## config.mk

```make
export PLATFORM = ihp-sg13g2
export DESIGN_NAME = fibo_sat_counter
export DESIGN_NICKNAME = d
export VERILOG_FILES = /design/src/rtl/fibo_sat_counter.sv
export SDC_FILE = /design/constraint.sdc
export NUM_CORES = 1
export LEC_CHECK = 0
export ABC_AREA = 1
export ABC_CLOCK_PERIOD_IN_PS = 2710
export BUFFER_PORTS_ARGS = -buffer_cell sg13g2_buf_2
export CAP_MARGIN = 20
export CORE_AREA = 20 20 83 86
export CTS_CLUSTER_SIZE = 5
export DETAILED_ROUTE_END_ITERATION = 8
export DIE_AREA = 0 0 103 106
export SLEW_MARGIN = 20
export SYNTH_ARGS = -nofsm -noshare
export SYNTH_HDL_FRONTEND = slang
export SYNTH_SLANG_ARGS = --single-unit
```

## constraint.sdc

```tcl
create_clock -name clk -period 2.71 [get_ports clk]
set_clock_uncertainty 0.05 [all_clocks]
set_input_delay 0.813 -clock clk [delete_from_list [all_inputs] [get_ports clk]]
set_output_delay 0.813 -clock clk [all_outputs]
set_load 0.01 [all_outputs]
```

## src/rtl/fibo_sat_counter.sv

```systemverilog
// Saturating event counter: counts inc pulses, sticks at all-ones.
module fibo_sat_counter #(
  parameter int CNT_W = 8
) (
  input  logic             clk,
  input  logic             reset,
  input  logic             inc,
  output logic [CNT_W-1:0] count
);

  // Count up on inc, hold at the maximum value instead of wrapping
  always_ff @(posedge clk) begin
    if (reset) begin
      count <= '0;
    end else if (inc && (count != '1)) begin
      count <= count + CNT_W'(1);
    end
  end

endmodule

```

==> out/qor.txt, run 1 <==
Status - finished, final reports clean
Die W - 103 µm
Core Footprint - 3770 µm²
Dpl cell area - 931 µm²
Syn-to-layout area delta - 21.4%
Lkg Pwr - 177 nW
Setup CP Type - flip-flop to output port
Netlist Area Pre-Place - 789 µm²
Worst hold path cell count - 2
IO Count - 11
DP Wirelength - 1.15 mm
Vias - 405
IO Port Bufs - 10
Slowest stage cell, crit path - dfrbpq_1
Max cap viols - 0
Routed len/inst - 19.6 µm
Synth Warn # - 1
Metal2 Wirelength - 756 µm
Pins over their fanout limit - 0
Pwr dens - 232 nW/µm²
Arrival time worst endpoint - 0.50 ns
Initial antenna violation count - 0
Sum Neg Setup Slack - 0 ns
Worst R2R Path Depth - 6
Worst skew pair latency - 0.15 ns
Worst EP required - 1.85 ns
Tap Cells - 0
GRT Overall Usage - 0.0212
HP Class - flip-flop to flip-flop
Routability cong. - 0.467
Layout cell share with drive strength beyond 1 - 0.230
Slew of the pin with the lowest slew margin - 0.276 ns
Minimum clock period - 1.36 ns
Highest metal used - Metal4
DRT Pass-1 Iters - 4
Commonest non-fill, non-tap cell in the layout - buf_2
CTS tree - done
Nets - 79
Metal3 WL post-DR - 639 µm
Post-route ant nets - 0
DRC - 0
Seq cells post-synth - 8
H-Tree Level Count - 1
Root Buffer - buf_2
Filler Cell Count - 270
First-pass GRT wire length - 2.39 mm
Crit. End Element - output port
Grt ovf - 0
CP delay by family, top - flip-flops
Dpl ws - 1.31 ns
WL Metal4 - 54 µm
TritonCTS buffer count - 3
Critical Path Start Type - flip-flop
F_max - 734 MHz
Syn Inst Count - 54
Crit Path Max Fanout - 5
Final Cycle Share - 0.503
Post-CTS setup buffers - 0
Crit-path cells - buf_2
PnR worst setup slack - 1.35 ns
DR vias/cell - 5.47
Largest regs - count (8)
ANT cells - 0
# resized after CTS - 0
Clock buffer depth - 2
CTS Sinks - 8
Max rail drop VDD - 0.689 mV
Iter 0 DRT Violations - 65
Netlist cell types - 14
Sequential cell area fraction in the yosys report - 0.497
Pwr Total - 223 µW
Vias in the first global route - 385
Number of flip-flops in the largest register - 8
Mean post-synth cell area - 14.6 µm²
Slew Viols, Final - 0
Final hold violation count - 0
Clock transition at path regs - 0.05 ns
Post-Route WL - 1.45 mm
Row count - 16
Initial Utilization - 0.209
Top reg by flops - count
RSZ-0062 raised after global routing - false
Slew headroom - 0.890
Setup violations, final - 0
Largest net degree at the start of global routing - 8
Die Area - 10,900 µm²
CTS Hold Buffers Added - 0
Commonest cells after routing, fill and taps aside - 13 x buf_2, 10 x nand2_1, 8 x inv_1, 8 x dfrbpq_1, 8 x tiehi
Post-route cell area - 958 µm²
CP Depth - 1
Buf/Inv on CP - 1
Die H - 106 µm
Critical Path Max Stage Delay - 0.24 ns
==> where the power goes <==
part           internal [mW]  total (mW)  switching [mW]
registers              0.162       0.164         0.00181
logic                0.00453      0.0123         0.00771
clock network         0.0219      0.0464          0.0244
==> stage by stage <==
| step | hold WS (ns) | std cells | utilization |
|---|---|---|---|
| floorplan | 0.263 | 61 | - |
| global placement | 0.265 | 71 | 0.247 |
| detailed placement | 0.271 | 71 | 0.247 |
| CTS | 0.285 | 74 | 0.254 |
| global route | 0.306 | 74 | 0.254 |
| finish | 0.283 | 74 | 0.254 |
==> worst paths after layout <==
kind	startpoint	endpoint	slack, ns
worst max-delay path	count[2]	count[2]	1.35
worst min-delay path	count[7]	count[7]	0.28
worst max register to register	count[0]	count[3]	1.54
worst min register to register	count[7]	count[7]	0.28
==> synth_stat cells, drive strengths merged <==
cell type / number / share of area
nand2: 12 / 0.12
dfrbpq: 8 / 0.50
inv: 8 / 0.055
a21oi: 7 / 0.080
nand3: 5 / 0.057
nor2: 4 / 0.037
nor3: 3 / 0.053
xnor2: 3 / 0.055
nand4: 1 / 0.014
nor2b: 1 / 0.011
o21ai: 1 / 0.011
tiehi: 1 / 0.0092
==> area by class of cell <==
type,count,area (µm²),area share
Sequential cell,8,392,0.409
Multi-Input combinational cell,37,347,0.362
Timing Repair Buffer,10,90.7,0.0947
Tie cell,8,58.1,0.0606
Inverter,8,43.5,0.0455
Clock buffer,3,27.2,0.0284
==> cell families after synthesis <==
| family | count (synthesis) | share of synthesized area |
|---|---|---|
| buffers and inverters | 8 | 0.0552 |
| xor gates and xnor gates | 3 | 0.0552 |
| AOI/OAI and AO/OA | 8 | 0.0920 |
| other | 1 | 0.00920 |
| DFF | 8 | 0.497 |
| and+or+nand+nor | 26 | 0.292 |
==> routing by layer <==
layer,vias up,global-route usage
Metal1,214,-
Metal2,181,0.0575
Metal3,10,0.0300
Metal4,0,0.00184
Metal5,-,0
Note: power is estimated with default switching activity, not from simulation.
==> run 2, diff against run 1 <==
- ABC_AREA: 1 -> 0
- ABC_CLOCK_PERIOD_IN_PS: 2710 -> 1150
- clock period: 2.71 -> 1.15 ns (I/O delays scaled with it)
==> out/qor.txt, run 2 <==
TritonCTS buffer count - 3
Root Buffer - buf_2
Top reg by flops - count
Sum Neg Setup Slack - 0 ns
Setup CP Type - input pin to flip-flop
Slew headroom - 0.942
Arrival time worst endpoint - 0.89 ns
Netlist Area Pre-Place - 769 µm²
ANT cells - 0
Grt ovf - 0
Critical Path Max Stage Delay - 0.21 ns
Initial Utilization - 0.204
Netlist cell types - 17
Clock transition at path regs - 0.05 ns
Seq cells post-synth - 8
Slew Viols, Final - 0
Lkg Pwr - 182 nW
Multi-input logic area - 307 µm²
RSZ-0062 raised after global routing - false
Sequential cell area fraction in the yosys report - 0.509
Slew of the pin with the lowest slew margin - 0.146 ns
Iter 0 DRT Violations - 36
Die Area - 10,900 µm²
H-Tree Level Count - 1
Count leader, synth - dfrbpq_1
GRT Overall Usage - 0.0190
Setup violations, final - 0
Commonest cells after routing, fill and taps aside - 13 x buf_2, 8 x dfrbpq_1, 8 x tiehi
DR vias/cell - 5.84
Crit Path Max Fanout - 8
HP Class - flip-flop to flip-flop
Tap Cells - 0
Largest regs - count (8)
Cell Count, Final, Fillers Out - 62
DRT Pass-1 Iters - 4
Routed len/inst - 20.8 µm
Initial antenna violation count - 0
Clock buffer depth - 2
Routability cong. - 0.506
IO Port Bufs - 10
Die W - 103 µm
Max cap viols - 0
Post-route ant nets - 0
Status - finished, final reports clean
Pwr dens - 578 nW/µm²
DP Wirelength - 1.01 mm
Mean post-synth cell area - 17.5 µm²
Final Cycle Share - 0.798
Core Footprint - 3770 µm²
CTS tree - done
Largest net degree at the start of global routing - 9
Final Util - 0.236
Post-CTS setup buffers - 0
CTS Sinks - 8
Post-synth top cells - 8 x dfrbpq_1, 7 x a21oi_1, 4 x nand3_1
Register area - 392 µm²
Row count - 16
Minimum clock period - 0.917 ns
Dpl ws - 0.0745 ns
PnR worst setup slack - 0.233 ns
Max rail drop VDD - 1.78 mV
Final hold violation count - 0
Number of flip-flops in the largest register - 8
Top-area cell type share of the netlist area - 0.509
Crit. End Element - flip-flop
Nets - 67
Worst EP required - 1.12 ns
Yosys top cell by area - dfrbpq_1
Pins over their fanout limit - 0
Post-synth top flop - dfrbpq_1
Filler Cell Count - 268
Crit-path cells - buf_2, and3_1, nand3_1, a221oi_1
DP Cell Count - 59
Synth Warn # - 1
First-pass GRT wire length - 2.12 mm
Worst skew pair latency - 0.15 ns
CTS Hold Buffers Added - 0
IO Count - 11
Vias - 362
Layout cell share with drive strength beyond 1 - 0.210
Commonest non-fill, non-tap cell in the layout - buf_2
Syn Inst Count - 44
Top cells by area, synth - dfrbpq_1 51%, a21oi_1 8.3%, buf_8 6.1%
Vias in the first global route - 366
Post-Route WL - 1.29 mm
Critical Path Start Type - input pin
# resized after CTS - 0
Die H - 106 µm
Syn-to-layout area delta - 15.8%
Slowest stage cell, crit path - and3_1
DRC - 0
F_max - 1090 MHz
[run 2: changes by cell type after synthesis, moves of 3 or more]
cell	change
and3_1	+3
inv_1	-5
nand2_1	-9
xnor2_1	-3
[run 2: stage by stage]
step / hold WS (ns) / power (mW) / cell area [µm²]
after CTS: 0.285 / 0.521 / 891
after detailed placement: 0.271 / 0.410 / 864
final: 0.285 / 0.515 / 891
after floorplan: 0.267 / 0.400 / 820
after global routing: 0.314 / 0.534 / 891
after global placement: 0.271 / 0.409 / 864
[run 2: worst max-delay path, delay by kind of cell]
family	cells	cell delay [ns]
AND/OR/NAND/NOR	2	0.32
AO/OA/AOI/OAI	1	0.15
buffers and inverters	1	0.07
[run 2: cell families (layout without fill, tap and decap cells)]
group / count (synthesis) / after routing / share of synthesized area
simple gates: 19 / 19 / 0.250
compound gates: 10 / 10 / 0.125
flops: 8 / 8 / 0.509
buf+inv: 5 / 16 / 0.0825
other cells: 1 / 8 / 0.00943
mux: 1 / 1 / 0.0236
[run 2: per-layer routing]
layer | track usage | wire length [µm]
Metal5 | 0 | 0
Metal4 | 0 | 29
Metal3 | 0.0346 | 696
Metal2 | 0.0423 | 561
[run 2: report_power, final]
part	internal, mW	total (mW)	switching, mW
Combinational	0.00719	0.0194	0.0122
Sequential	0.381	0.385	0.00393
Clock	0.0516	0.110	0.0587
[run 2: area by class of cell]
| cell class | instances | area share |
|---|---|---|
| clock buffers | 3 | 0.0305 |
| inverters | 3 | 0.0183 |
| multi-input cells | 30 | 0.344 |
| tie cells | 8 | 0.0652 |
| repair buffers | 10 | 0.102 |
| flip-flops and latches | 8 | 0.440 |
[run 2: final timing paths]
path            start  endpoint  slack, ns  cells after the start
max               inc  count[4]       0.23                      4
min          count[3]  count[3]       0.29                      2
max reg2reg  count[2]  count[6]       0.25                      3
min reg2reg  count[3]  count[3]       0.29                      2
==> run 3, diff against run 2 <==
- ABC_CLOCK_PERIOD_IN_PS: 1150 -> 950
- clock period: 1.15 -> 0.95 ns (I/O delays scaled with it)
==> out/qor.txt, run 3 (same netlist as run 2, synthesis figures left out) <==
Status - finished, final reports clean
Die Area - 10,900 µm²
Setup violations, final - 0
CTS tree - done
Max rail drop VDD - 2.97 mV
Final Cycle Share - 0.930
Pwr Total - 630 µW
Sum Neg Setup Slack - 0 ns
Tap Cells - 0
Lkg Pwr - 177 nW
Pwr dens - 659 nW/µm²
DRT Pass-1 Iters - 2
Commonest cells after routing, fill and taps aside - 15 x buf_2, 8 x tiehi, 7 x a21oi_1
Slew of the pin with the lowest slew margin - 0.136 ns
Die H - 106 µm
Layout cell share with drive strength beyond 1 - 0.257
HP Class - input pin to flip-flop
Post-Route WL - 1.49 mm
Worst EP required - 0.61 ns
Worst skew pair latency - 0.15 ns
Core Footprint - 3770 µm²
Die W - 103 µm
DR vias/cell - 5.46
Routability cong. - 0.504
H-Tree Level Count - 1
First-pass GRT wire length - 2.38 mm
DP Cell Count - 65
Number of flip-flops in the largest register - 8
Syn-to-layout area delta - 24.3%
Pins over their fanout limit - 0
Critical Path Start Type - flip-flop
Setup CP Type - flip-flop to output port
GRT Overall Usage - 0.0214
Nets - 75
Cell Count, Final, Fillers Out - 70
Vias in the first global route - 374
Row count - 16
Final hold violation count - 0
CTS Sinks - 8
Top reg by flops - count
IO Count - 11
TritonCTS buffer count - 3
Crit Path Max Fanout - 6
Arrival time worst endpoint - 0.55 ns
Clock buffer depth - 2
Filler Cell Count - 277
Routed len/inst - 21.2 µm
Commonest non-fill, non-tap cell in the layout - buf_2
Slew headroom - 0.946
Iter 0 DRT Violations - 56
Crit. End Element - output port
Vias - 382
Max cap viols - 0
Clock transition at path regs - 0.05 ns
Largest net degree at the start of global routing - 9
Minimum clock period - 0.884 ns
Largest regs - count (8)
Initial Utilization - 0.204
Post-route ant nets - 0
Slew Viols, Final - 0
Initial antenna violation count - 0
DP Wirelength - 1.17 mm
F_max - 1130 MHz
DRC - 0
Dpl ws - -0.0655 ns
Grt ovf - 0
IO Port Bufs - 10
ANT cells - 0
PnR worst setup slack - 0.0662 ns
Root Buffer - buf_2
[run 3: final cells by class]
| cell class | instances | area, µm² | share of cell area |
|---|---|---|---|
| Clock buffer | 3 | 27.2 | 0.0285 |
| Inverter | 3 | 16.3 | 0.0171 |
| Multi-Input combinational cell | 30 | 307 | 0.321 |
| Sequential cell | 8 | 396 | 0.414 |
| Tie cell | 8 | 58.1 | 0.0607 |
| Timing Repair Buffer | 18 | 152 | 0.159 |
[run 3: through the flow]
stage	hold WS, ns	cell area (µm²)	utilization
finish	0.257	956	0.253
detailed placement	0.291	907	0.240
global route	0.262	956	0.253
global placement	0.280	907	0.240
CTS	0.256	934	0.248
floorplan	0.267	820	-
[run 3: timing repair]
item                                    in CTS  in global routing
setup buffers                                0                  2
endpoints found under the setup margin       0                  6
hold buffers                                 0                  0
gates resized for setup                      0                  5
[run 3: worst max-delay path, cell delays in order (launching register included)]
cell      delay (ns)
dfrbpq_2        0.22
buf_1           0.09
buf_2           0.09
[run 3: per-layer routing]
metal / GRT usage / routed length [µm] / vias up
Metal1: - / - / 209
Metal3: 0.0365 / 758 / 2
Metal5: 0 / 0 / -
Metal2: 0.0510 / 724 / 171
Metal4: 0 / 4 / 0
[run 3: where the power goes]
part	total (mW)	internal, mW	switching [mW]
Clock	0.137	0.0625	0.0743
Sequential	0.466	0.462	0.00425
Combinational	0.0269	0.0103	0.0165
Total	0.630	0.535	0.0950
[run 3: path summary, 6_finish.rpt]
path	start	slack [ns]	end	cells after the start
min	reset	0.26	count[7]	2
max	count[6]	0.07	count[6]	2
max reg2reg	count[0]	0.08	count[4]	3
min reg2reg	count[1]	0.28	count[0]	2
